`config.mk`:
```
export PLATFORM = ihp-sg13g2
export DESIGN_NAME = inta_initiator_flat
export DESIGN_NICKNAME = d
export VERILOG_FILES = /design/src/rtl/inta_initiator_if.sv /design/src/rtl/inta_initiator.sv /design/src/flat_wrapper.sv
export SDC_FILE = /design/constraint.sdc
export NUM_CORES = 1
export LEC_CHECK = 0
export BUFFER_PORTS_ARGS = -buffer_cell sg13g2_buf_2
export CORE_UTILIZATION = 40
export CTS_CLUSTER_DIAMETER = 40
export CTS_CLUSTER_SIZE = 5
export DETAILED_ROUTE_END_ITERATION = 12
export PLACE_DENSITY = 0.66
export SLEW_MARGIN = 0
export SYNTH_ARGS = -nofsm -noshare
export SYNTH_HDL_FRONTEND = slang
export SYNTH_SLANG_ARGS = --single-unit
```
`constraint.sdc`:
```
create_clock -name CLK -period 1.2 [get_ports CLK]
set_clock_uncertainty 0.15 [all_clocks]
set_input_delay 0.24 -clock CLK [delete_from_list [all_inputs] [get_ports CLK]]
set_output_delay 0.24 -clock CLK [all_outputs]
set_load 0.01 [all_outputs]
```
`src/rtl/inta_initiator_if.sv`:
```
// Acknowledge bus between the interrupt-acknowledge initiator and its controller.
// SPURIOUS exists only when INTA_SPURIOUS_EN is defined.
interface inta_initiator_if;
   logic       INT;
   logic       IF_EN;
   logic       BUSY;
   logic [7:0] D;
   logic       INTA;
   logic [7:0] VECTOR;
   logic       VECTOR_VALID;
   logic       ACK_ACTIVE;
`ifdef INTA_SPURIOUS_EN
   logic       SPURIOUS;
`endif

   modport master (
      input  INT, IF_EN, BUSY, D,
      output INTA, VECTOR, VECTOR_VALID, ACK_ACTIVE
`ifdef INTA_SPURIOUS_EN
      , output SPURIOUS
`endif
   );

   modport slave (
      output INT, IF_EN, BUSY, D,
      input  INTA, VECTOR, VECTOR_VALID, ACK_ACTIVE
`ifdef INTA_SPURIOUS_EN
      , input SPURIOUS
`endif
   );
endinterface

```
`src/rtl/inta_initiator.sv`:
```
// Two-pulse interrupt-acknowledge initiator: INTA low, gap, INTA low with vector capture, recovery.
// Optional macro INTA_SPURIOUS_EN aborts to recovery when INT has vanished by the end of the first pulse.
module inta_initiator #(
   parameter int unsigned PULSE_LOW  = 2,
   parameter int unsigned GAP_CYCLES = 2
) (
   input logic              CLK,
   input logic              RESET,
   inta_initiator_if.master bus
);
   localparam int unsigned CNT_W   = 4;
   localparam int unsigned VEC_W   = 8;
   localparam int unsigned PL_EFF  = (PULSE_LOW  == 0) ? 1 : PULSE_LOW;
   localparam int unsigned GAP_EFF = (GAP_CYCLES == 0) ? 1 : GAP_CYCLES;
   localparam logic [CNT_W-1:0] PL_LAST  = CNT_W'(PL_EFF - 1);
   localparam logic [CNT_W-1:0] GAP_LAST = CNT_W'(GAP_EFF - 1);

   typedef enum logic [2:0] {
      S_IDLE,
      S_P1_LOW,
      S_GAP,
      S_P2_LOW,
      S_RECOVER
   } state_e;

   state_e             state_q, state_d;
   logic [CNT_W-1:0]   cnt_q, cnt_d;
   logic [VEC_W-1:0]   vector_q, vector_d;
   logic               valid_q, valid_d;
   logic               inta_q, inta_d;
   logic               ack_q, ack_d;
`ifdef INTA_SPURIOUS_EN
   logic               spur_q, spur_d;
`endif

   // Next state; the counter holds the remaining cycles of the current phase minus one.
   always_comb begin
      state_d  = state_q;
      cnt_d    = cnt_q;
      vector_d = vector_q;
      valid_d  = 1'b0;
`ifdef INTA_SPURIOUS_EN
      spur_d   = 1'b0;
`endif
      case (state_q)
         S_IDLE: begin
            if (bus.INT && bus.IF_EN && !bus.BUSY) begin
               state_d = S_P1_LOW;
               cnt_d   = PL_LAST;
            end
         end
         S_P1_LOW: begin
            if (cnt_q == '0) begin
               state_d = S_GAP;
               cnt_d   = GAP_LAST;
`ifdef INTA_SPURIOUS_EN
               if (!bus.INT) begin
                  state_d = S_RECOVER;
                  spur_d  = 1'b1;
               end
`endif
            end else begin
               cnt_d = cnt_q - CNT_W'(1);
            end
         end
         S_GAP: begin
            if (cnt_q == '0) begin
               state_d = S_P2_LOW;
               cnt_d   = PL_LAST;
            end else begin
               cnt_d = cnt_q - CNT_W'(1);
            end
         end
         S_P2_LOW: begin
            if (cnt_q == '0) begin
               state_d  = S_RECOVER;
               cnt_d    = GAP_LAST;
               vector_d = bus.D;
               valid_d  = 1'b1;
            end else begin
               cnt_d = cnt_q - CNT_W'(1);
            end
         end
         S_RECOVER: begin
            if (cnt_q == '0) begin
               state_d = S_IDLE;
               cnt_d   = '0;
            end else begin
               cnt_d = cnt_q - CNT_W'(1);
            end
         end
         default: begin
            state_d = S_IDLE;
            cnt_d   = '0;
         end
      endcase

      // Outputs follow the upcoming state so every output stays a plain flop.
      inta_d = !((state_d == S_P1_LOW) || (state_d == S_P2_LOW));
      ack_d  = (state_d != S_IDLE);
   end

   always_ff @(posedge CLK) begin
      if (RESET) begin
         state_q  <= S_IDLE;
         cnt_q    <= '0;
         vector_q <= '0;
         valid_q  <= 1'b0;
         inta_q   <= 1'b1;
         ack_q    <= 1'b0;
`ifdef INTA_SPURIOUS_EN
         spur_q   <= 1'b0;
`endif
      end else begin
         state_q  <= state_d;
         cnt_q    <= cnt_d;
         vector_q <= vector_d;
         valid_q  <= valid_d;
         inta_q   <= inta_d;
         ack_q    <= ack_d;
`ifdef INTA_SPURIOUS_EN
         spur_q   <= spur_d;
`endif
      end
   end

   assign bus.INTA         = inta_q;
   assign bus.VECTOR       = vector_q;
   assign bus.VECTOR_VALID = valid_q;
   assign bus.ACK_ACTIVE   = ack_q;
`ifdef INTA_SPURIOUS_EN
   assign bus.SPURIOUS     = spur_q;
`endif

endmodule

```
`src/flat_wrapper.sv`:
```
// flat-port wrapper written by rule: the top's interface ports become plain ports
module inta_initiator_flat 
#(
   parameter int unsigned PULSE_LOW  = 2,
   parameter int unsigned GAP_CYCLES = 2
)
  (CLK, RESET, bus_INT, bus_IF_EN, bus_BUSY, bus_D, bus_INTA, bus_VECTOR, bus_VECTOR_VALID, bus_ACK_ACTIVE);
  inta_initiator_if bus_i ();
  input logic CLK;
  input logic RESET;
  input wire logic [$bits(bus_i.INT)-1:0] bus_INT;
  input wire logic [$bits(bus_i.IF_EN)-1:0] bus_IF_EN;
  input wire logic [$bits(bus_i.BUSY)-1:0] bus_BUSY;
  input wire logic [$bits(bus_i.D)-1:0] bus_D;
  output wire logic [$bits(bus_i.INTA)-1:0] bus_INTA;
  output wire logic [$bits(bus_i.VECTOR)-1:0] bus_VECTOR;
  output wire logic [$bits(bus_i.VECTOR_VALID)-1:0] bus_VECTOR_VALID;
  output wire logic [$bits(bus_i.ACK_ACTIVE)-1:0] bus_ACK_ACTIVE;
  assign bus_i.INT = bus_INT;
  assign bus_i.IF_EN = bus_IF_EN;
  assign bus_i.BUSY = bus_BUSY;
  assign bus_i.D = bus_D;
  assign bus_INTA = bus_i.INTA;
  assign bus_VECTOR = bus_i.VECTOR;
  assign bus_VECTOR_VALID = bus_i.VECTOR_VALID;
  assign bus_ACK_ACTIVE = bus_i.ACK_ACTIVE;
  inta_initiator #(.PULSE_LOW(PULSE_LOW), .GAP_CYCLES(GAP_CYCLES)) u_core (.CLK(CLK), .RESET(RESET), .bus(bus_i));
endmodule
```
==> qor.yml, run 1 <==
power:
  combPwrFrac: 0.148
  clockPowerShare: 0.169
  p_leak_uw: 0.117
  p_per_area_nw_per_um2: 612
  p_int_uw: 1030
  max-vdd-ir-drop_uv: 4660
  pwr-share-seq: 0.683
  switching_share: 0.197
  switching_power_uw: 253
  total_power_uw: 1290
sta:
  min_period_ps: 1120
  setup-violations-final: 0
  drv_fanout: 0
  slew_viol_final: 0
  relSlewSlack: 0.899
  hold_slack_ps: 64.2
  fmax_ghz: 0.889
  period_share: 0.937
  fin_setup_tns_ps: 0
  finalHoldViolCount: 0
  worst_pin_slew_ps: 254
  rsz0062_at_grt: "false"
synth:
  synth_top_area_frac: 0.539
  netlist_top_cells_count: "18 x dfrbpq_1, 11 x nand2_1, 8 x a21oi_2, 8 x nand2_2, 8 x nor2_1"
  synthMuxAreaShare: 0.0111
  synth_xor_area_frac: 0.0178
  netlist-cell-type-count: 29
  avgSynthCellArea_sq_um: 17.8
  yosys.area.top_type: "dfrbpq_1"
  synthSimpleGateAreaFrac: 0.270
  ys_ff_latch: 18
  syn-instance-count: 92
  synth_area_leaders: "dfrbpq_1 54%, a21oi_2 7.1%, nand2_2 5.3%, nand2_1 4.9%, nor2_1 3.6%"
  synth_compound_area_frac: 0.120
  ys.flop_type: "dfrbpq_1"
  syn_area_sq_um: 1630
  synth_comb_area_leader: "simple AND/OR/NAND/NOR gates"
  synth_most_common_cell: "dfrbpq_1"
  synth_seq_area_share: 0.539
  yosysWarningCount: 1
cts:
  numCtsBuffers: 5
  clk_pin_slew_ps: 60
  cts_hold_buffers: 0
  cts_tree: "built"
  cts_htree_levels: 2
  cts-root-buf: "buf_2"
  cts.sinks: 18
  clk_latency_ps: 180
  clockBufferDepth: 2
die:
  die_y_um: 98.9
  taps: 0
  core_sq_um: 3830
  die-width_um: 98.9
  initial_core_util: 0.427
  die-area_sq_um: 9790
  num_rows: 16
  io_pins: 24
placed_design:
  dpl.cell_count: 141
  place.gp.congestion: 0.482
  place_hpwl_mm: 2.32
  portBuffers: 23
min_path:
  hp-class: "in2reg"
  holdPathStages: 3
setup_path:
  rr_endpoint: "u_core.bus.VECTOR[5]"
  cpPeakStageDelay_ps: 230
  regToRegSetupSlack_ps: 80
  cp_slowest_cell: "and4_1"
  path_buf_inv: 1
  worstPathRequired_ps: 1110
  cp_cell_sequence: "nor4_2 -> and4_1 -> buf_8 -> nand2_2 -> a21oi_2"
  start_kind: "flop"
  r2r-start: "u_core.cnt_q[2]"
  worstSetupStartpoint: "u_core.cnt_q[2]"
  critical-path-top-delay-family: "simple AND/OR/NAND/NOR gates"
  criticalPathCategory: "reg2reg"
  crit_path_end_kind: "flop"
  cp_num_cells: 5
  crit_fanout: 8
  endpoint: "u_core.bus.VECTOR[5]"
  cp.arrival_ps: 1040
  reg2reg_depth: 5
detailed_routing:
  viasPerCell: 4.94
  drc_errors: 0
  wl_metal2_mm: 1.69
  drt_iter0_markers: 27
  metal4_length_um: 67
  final_antenna_net_count: 0
  drt-pass1-iter-count: 4
  drt-total-wl_mm: 2.89
  vias: 736
  metal3_length_mm: 1.13
  routedWlPerCell_um: 19.4
global_routing:
  grt_pass1_vias: 792
  antenna_found_initial: 0
  grt_max_degree: 9
  grt_use_total: 0.0464
  grt_pass1_wl_mm: 4.78
  gr-total-overflow: 0
layout:
  drive_above_1_share: 0.342
  nets: 162
  nFillCells: 218
  final_cells: 149
  n_antenna_cell: 0
  syn_to_final_growth_pct: 28.6
job:
  cap_viol_max_count: 0
run_status:
  status: "completed"
[power by group through the flow]
stage | registers, uW | logic (uW) | clock network [uW]
CTS | 878 | 187 | 227
detailed placement | 891 | 186 | 0
global route | 882 | 218 | 252
global placement | 890 | 182 | 0
floorplan | 896 | 114 | 0
finish | 880 | 190 | 217
[repair_timing]
| action | CTS | global route |
|---|---|---|
| hold endpoints to repair | 0 | 0 |
| setup buffers | 0 | 1 |
| resized for setup | 0 | 4 |
| endpoints found under the setup margin | 0 | 9 |
[cell type report]
type | instances | area [sq um] | share of cell area
inverter | 4 | 21.8 | 0.0104
clock inverter | 2 | 10.9 | 0.00518
multi-input combinational | 66 | 688 | 0.327
tie | 18 | 131 | 0.0621
sequential | 18 | 885 | 0.421
clock buffer | 5 | 45.4 | 0.0216
timing repair buffer | 36 | 321 | 0.153
[worst reg2reg max path, stage delays in order (launching register included)]
cell,delay (ps)
dfrbpq_2,200
nor4_2,200
and4_1,230
buf_8,110
nand2_2,60
a21oi_2,60
[layout by cell type, fill, tap and decap left out, types with 3 or more instances in the layout]
cell | synthesis | final
dfrbpq_1 | 18 | 16
o21ai_1 | 3 | 3
tiehi | 1 | 18
buf_1 | 1 | 11
nor2_1 | 8 | 7
a21oi_2 | 8 | 8
nor3_1 | 4 | 4
nand2_2 | 8 | 8
nand3_1 | 4 | 4
buf_2 | 1 | 29
nand2_1 | 11 | 11
inv_1 | 4 | 6
[sequential cells by signal, indices dropped and copies added, names as in the netlist]
signal                   cells
u_core.bus.INTA              1
u_core.state_q               3
u_core.bus.VECTOR_VALID      1
u_core.bus.ACK_ACTIVE        1
u_core.cnt_q                 4
u_core.bus.VECTOR            8
[metal layers]
metal   part of all wire  global-route usage  vias to the layer above
Metal1                 -                   -                      419
Metal2              0.59               0.122                      306
Metal3              0.39              0.0682                       11
Metal4             0.023             0.00257                        0
Metal5                 0                   0                        -
[worst min path at each step]
stage / start / endpoint / slack, ps
after detailed placement: u_core.bus.VECTOR[0] / u_core.bus.VECTOR[0] / 150
after CTS: bus_D[2] / u_core.bus.VECTOR[2] / 60
after global placement: u_core.bus.VECTOR[7] / u_core.bus.VECTOR[7] / 140
after floorplan: RESET / u_core.bus.VECTOR[0] / 140
after global routing: bus_D[6] / u_core.bus.VECTOR[6] / 50
final: bus_D[2] / u_core.bus.VECTOR[2] / 60
[logic make-up (layout without fill, tap and decap cells)]
logic type             Yosys count  count (layout)
AND/OR/NAND/NOR                 47              47
multiplexers                     1               1
XOR/XNOR                         2               2
buffers and inverters            7              47
flip-flops                      18              18
AO/OA/AOI/OAI                   16              16
other                            1              18
[stage by stage]
| stage | setup WS (ps) | util | cell area (sq um) |
|---|---|---|---|
| floorplan | 97.4 | - | 1760 |
| global placement | 87.2 | 0.530 | 2030 |
| detailed placement | 67.2 | 0.530 | 2030 |
| CTS | 37.7 | 0.545 | 2090 |
| global route | 0.201 | 0.549 | 2100 |
| finish | 75.2 | 0.549 | 2100 |
No activity file was read; power rests on OpenSTA's default activity.
==> run 2: changes to the inputs <==
--- a/config.mk
+++ b/config.mk
@@ -10,6 +10,7 @@
 export CTS_CLUSTER_DIAMETER = 40
 export CTS_CLUSTER_SIZE = 5
 export DETAILED_ROUTE_END_ITERATION = 12
+export MAX_ROUTING_LAYER = Metal4
 export PLACE_DENSITY = 0.66
 export SLEW_MARGIN = 0
 export SYNTH_ARGS = -nofsm -noshare
==> run 2 against run 1 <==
  * Sequential cell count unchanged
  * Largest power group unchanged
  * Global-route usage up 1.8 points
  * Setup slack worse by 1.7 ps
  * Die area unchanged
  * Cell count unchanged
  * Via count down 0.41%
  * Critical endpoint unchanged
  * First-iteration DRC count up 70%
  * Clock-buffer cell count unchanged
  * Critical path type unchanged
==> qor.yml, run 2 (same netlist as run 1, synthesis figures left out) <==
run_status:
  status: "completed"
power:
  combPwrFrac: 0.148
  p_leak_uw: 0.117
  pwr-share-seq: 0.683
  max-vdd-ir-drop_uv: 4670
  switching_power_uw: 255
  p_per_area_nw_per_um2: 613
  clockPowerShare: 0.170
  switching_share: 0.198
  p_int_uw: 1030
global_routing:
  grt_pass1_vias: 795
  grt_max_degree: 9
  gr-total-overflow: 0
  grt_use_total: 0.0647
  antenna_found_initial: 0
  grt_pass1_wl_mm: 4.80
sta:
  drv_fanout: 0
  relSlewSlack: 0.899
  slew_viol_final: 0
  hold_slack_ps: 63.7
  period_share: 0.939
  min_period_ps: 1130
  fin_setup_tns_ps: 0
  fmax_ghz: 0.888
  setup-violations-final: 0
  finalHoldViolCount: 0
  worst_pin_slew_ps: 252
layout:
  seq_area_sq_um: 885
  final_cells: 149
  fin_util: 0.549
  final_cell_mix: "29 x buf_2, 18 x tiehi, 16 x dfrbpq_1"
  multi_input_area_sq_um: 688
  drive_above_1_share: 0.342
  layout_commonest_cell: "buf_2"
  nets: 162
  syn_to_final_growth_pct: 28.6
  nFillCells: 218
  n_antenna_cell: 0
  largest_reg_flops: 8
setup_path:
  regToRegSetupSlack_ps: 70
  crit_fanout: 8
  criticalPathCategory: "reg2reg"
  crit_path_end_kind: "flop"
  start_kind: "flop"
  worstPathRequired_ps: 1110
  cp.arrival_ps: 1040
die:
  taps: 0
  die-width_um: 98.9
  num_rows: 16
  die_y_um: 98.9
  core_sq_um: 3830
  initial_core_util: 0.427
  die-area_sq_um: 9790
  io_pins: 24
cts:
  cts.sinks: 18
  cts_htree_levels: 2
  clk_pin_slew_ps: 60
  cts_tree: "built"
  clk_latency_ps: 180
  cts-root-buf: "buf_2"
  numCtsBuffers: 5
  clockBufferDepth: 2
  cts_hold_buffers: 0
detailed_routing:
  metal4_length_um: 61
  routedWlPerCell_um: 19.4
  drt-total-wl_mm: 2.89
  top_layer_used: "Metal4"
  vias: 733
  drt-pass1-iter-count: 4
  drt_iter0_markers: 46
  metal3_length_mm: 1.14
  drc_errors: 0
  final_antenna_net_count: 0
  wl_metal2_mm: 1.69
  viasPerCell: 4.92
placed_design:
  place.gp.congestion: 0.599
  place_hpwl_mm: 2.32
  portBuffers: 23
  dpl.cell_count: 141
job:
  cap_viol_max_count: 0
min_path:
  hp-class: "in2reg"
run 2: cell counts in the layout (fill, tap and decap cells not counted):
Identical to the previous run, type by type.
run 2: worst paths after layout:
path / start / endpoint / cells after the start
worst max-delay path: u_core.cnt_q[2] / u_core.bus.VECTOR[5] / 5
worst min-delay path: bus_D[2] / u_core.bus.VECTOR[2] / 3
worst max register to register: u_core.cnt_q[2] / u_core.bus.VECTOR[5] / 5
worst min register to register: u_core.bus.VECTOR[0] / u_core.bus.VECTOR[0] / 2
run 2: repair_timing:
action | CTS | global route
endpoints found under the setup margin | 0 | 9
gates resized for setup | 0 | 4
setup buffers | 0 | 1
run 2: routing by layer:
layer	up-vias	global-route usage
Metal4	0	0.00257
Metal5	-	-
Metal2	305	0.122
Metal3	9	0.0682
Metal1	419	-
run 2: final cells by class:
| type | count | area share |
|---|---|---|
| clock inverters | 2 | 0.00518 |
| inverters | 4 | 0.0104 |
| flip-flops and latches | 18 | 0.421 |
| repair buffers | 36 | 0.153 |
| multi-input cells | 66 | 0.327 |
| tie cells | 18 | 0.0621 |
| clock buffers | 5 | 0.0216 |
run 2: per-stage QoR:
step / setup slack (ps) / area, sq um / power (uW)
after floorplan: 97.4 / 1760 / 1010
after global placement: 87.2 / 2030 / 1070
after detailed placement: 67.2 / 2030 / 1080
after CTS: 37.7 / 2090 / 1290
after global routing: -0.111 / 2100 / 1350
final: 73.5 / 2100 / 1290
run 2: power groups by stage:
stage | combinational, uW | sequential (uW) | clock [uW]
after floorplan | 114 | 896 | 0
after global placement | 182 | 890 | 0
after detailed placement | 186 | 891 | 0
final | 190 | 880 | 219
after CTS | 187 | 878 | 227
after global routing | 218 | 882 | 252
run 2: worst max-delay path, cell delays in order (launching register included):
cell      delay (ps)
dfrbpq_2         200
nor4_2           200
and4_1           230
buf_8            110
nand2_2           50
a21oi_2           60
==> run 3: changes to the inputs <==
--- a/config.mk
+++ b/config.mk
@@ -7,6 +7,7 @@
 export LEC_CHECK = 0
 export BUFFER_PORTS_ARGS = -buffer_cell sg13g2_buf_2
 export CORE_UTILIZATION = 40
+export CTS_BUF_LIST = sg13g2_buf_4
 export CTS_CLUSTER_DIAMETER = 40
 export CTS_CLUSTER_SIZE = 5
 export DETAILED_ROUTE_END_ITERATION = 12
==> run 3 against run 2 <==
  * Non-clock buffer count did not move
  * Largest power group unchanged
  * Via count rose by 1.1%
  * Wire length fell by 0.28%
  * Sequential cell count did not move
  * Sequential power barely moved
  * Setup slack got worse by 0.53 ps
  * Cell area rose by 0.95%
  * First-iteration DRC count fell by 4.3%
  * Critical endpoint unchanged
==> qor.yml, run 3 (same netlist as run 1, synthesis figures left out) <==
layout:
  fin_util: 0.554
  syn_to_final_growth_pct: 29.9
  n_antenna_cell: 0
  largest_reg_flops: 8
  layout_commonest_cell: "buf_2"
  final_cells: 149
  nets: 162
  final_cell_mix: "24 x buf_2, 18 x dfrbpq_1, 18 x tiehi"
  drive_above_1_share: 0.322
  final_cell_area_sq_um: 2120
die:
  die_y_um: 98.9
  core_sq_um: 3830
  taps: 0
  die-area_sq_um: 9790
  initial_core_util: 0.427
  io_pins: 24
  num_rows: 16
  die-width_um: 98.9
setup_path:
  cp_slowest_cell: "and4_1"
  cpPeakStageDelay_ps: 230
  regToRegSetupSlack_ps: 70
  cp.arrival_ps: 1030
  crit_path_end_kind: "flop"
  critical-path-top-delay-family: "simple AND/OR/NAND/NOR gates"
  start_kind: "flop"
  criticalPathCategory: "reg2reg"
  path_buf_inv: 1
  crit_fanout: 8
  cp_cell_sequence: "nor4_2 -> and4_1 -> buf_8 -> nand2_2 -> a21oi_2"
  worstPathRequired_ps: 1110
sta:
  period_share: 0.939
  rsz0062_at_grt: "false"
  finalHoldViolCount: 0
  setup-violations-final: 0
  fin_setup_tns_ps: 0
  worst_pin_slew_ps: 253
  drv_fanout: 0
  slew_viol_final: 0
  relSlewSlack: 0.899
  fmax_ghz: 0.887
  min_period_ps: 1130
power:
  pwr-share-seq: 0.647
  p_per_area_nw_per_um2: 642
  clockPowerShare: 0.214
  p_leak_uw: 0.116
  total_power_uw: 1360
  p_int_uw: 1110
  combPwrFrac: 0.139
  switching_share: 0.188
  switching_power_uw: 257
  max-vdd-ir-drop_uv: 6920
detailed_routing:
  viasPerCell: 4.97
  wl_metal2_mm: 1.68
  drc_errors: 0
  metal4_length_um: 52
  metal3_length_mm: 1.14
  drt_iter0_markers: 44
  final_antenna_net_count: 0
  routedWlPerCell_um: 19.3
  vias: 741
  drt-total-wl_mm: 2.88
  drt-pass1-iter-count: 4
placed_design:
  portBuffers: 23
  dpl.cell_count: 141
  place_hpwl_mm: 2.32
  place_area_sq_um: 2030
  place.gp.congestion: 0.599
cts:
  cts_hold_buffers: 0
  numCtsBuffers: 5
  clockBufferDepth: 2
  clk_latency_ps: 180
  clk_pin_slew_ps: 40
  cts_htree_levels: 2
  cts_tree: "built"
  cts.sinks: 18
  cts-root-buf: "buf_4"
job:
  cap_viol_max_count: 0
global_routing:
  grt_max_degree: 9
  gr-total-overflow: 0
  grt_use_total: 0.0649
  grt_pass1_vias: 798
  grt_pass1_wl_mm: 4.79
  antenna_found_initial: 0
run_status:
  status: "completed"
min_path:
  hp-class: "in2reg"
==> run 3: power by group through the flow <==
| stage | registers (uW) | logic (uW) | clock network (uW) |
|---|---|---|---|
| global placement | 890 | 182 | 0 |
| finish | 883 | 189 | 292 |
| global route | 886 | 217 | 326 |
| floorplan | 896 | 114 | 0 |
| CTS | 882 | 187 | 304 |
| detailed placement | 891 | 186 | 0 |
==> run 3: worst register-to-register path, stage by stage (launching register included) <==
cell and delay [ps]:
dfrbpq_1 190, nor4_2 210, and4_1 230, buf_8 110
nand2_2 60, a21oi_2 60
==> run 3: layout make-up <==
type	instances	area, sq um
clock buffers	5	72.6
repair buffers	36	321
fillers	219	1710
clock inverters	2	10.9
multi-input cells	66	684
inverters	4	21.8
tie cells	18	131
flip-flops and latches	18	882
==> run 3: what timing repair did <==
item | CTS | global route
resized for setup | 0 | 1
endpoints found under the hold margin | 0 | 0
endpoints found under the setup margin | 0 | 8
setup buffers | 0 | 1
==> run 3: metal layers <==
layer,GRT usage,vias up,part of all wire
Metal1,-,420,-
Metal2,0.123,313,0.58
Metal3,0.0682,8,0.40
Metal4,0.00257,0,0.018
Metal5,-,-,0
==> run 3: per-stage QoR <==
step	setup slack, ps	hold slack (ps)
2_1_floorplan	97.4	140
3_3_place_gp	87.2	145
3_5_place_dp	67.2	152
4_1_cts	43.9	65.1
5_1_grt	2.73	66.1
6_report	73.0	70.8
==> run 3: worst paths after layout <==
path | start | endpoint | depth (start not counted)
worst max-delay path | u_core.cnt_q[2] | u_core.bus.VECTOR[5] | 5
worst min-delay path | bus_D[2] | u_core.bus.VECTOR[2] | 3
worst max register to register | u_core.cnt_q[2] | u_core.bus.VECTOR[5] | 5
worst min register to register | u_core.bus.VECTOR[0] | u_core.bus.VECTOR[0] | 2
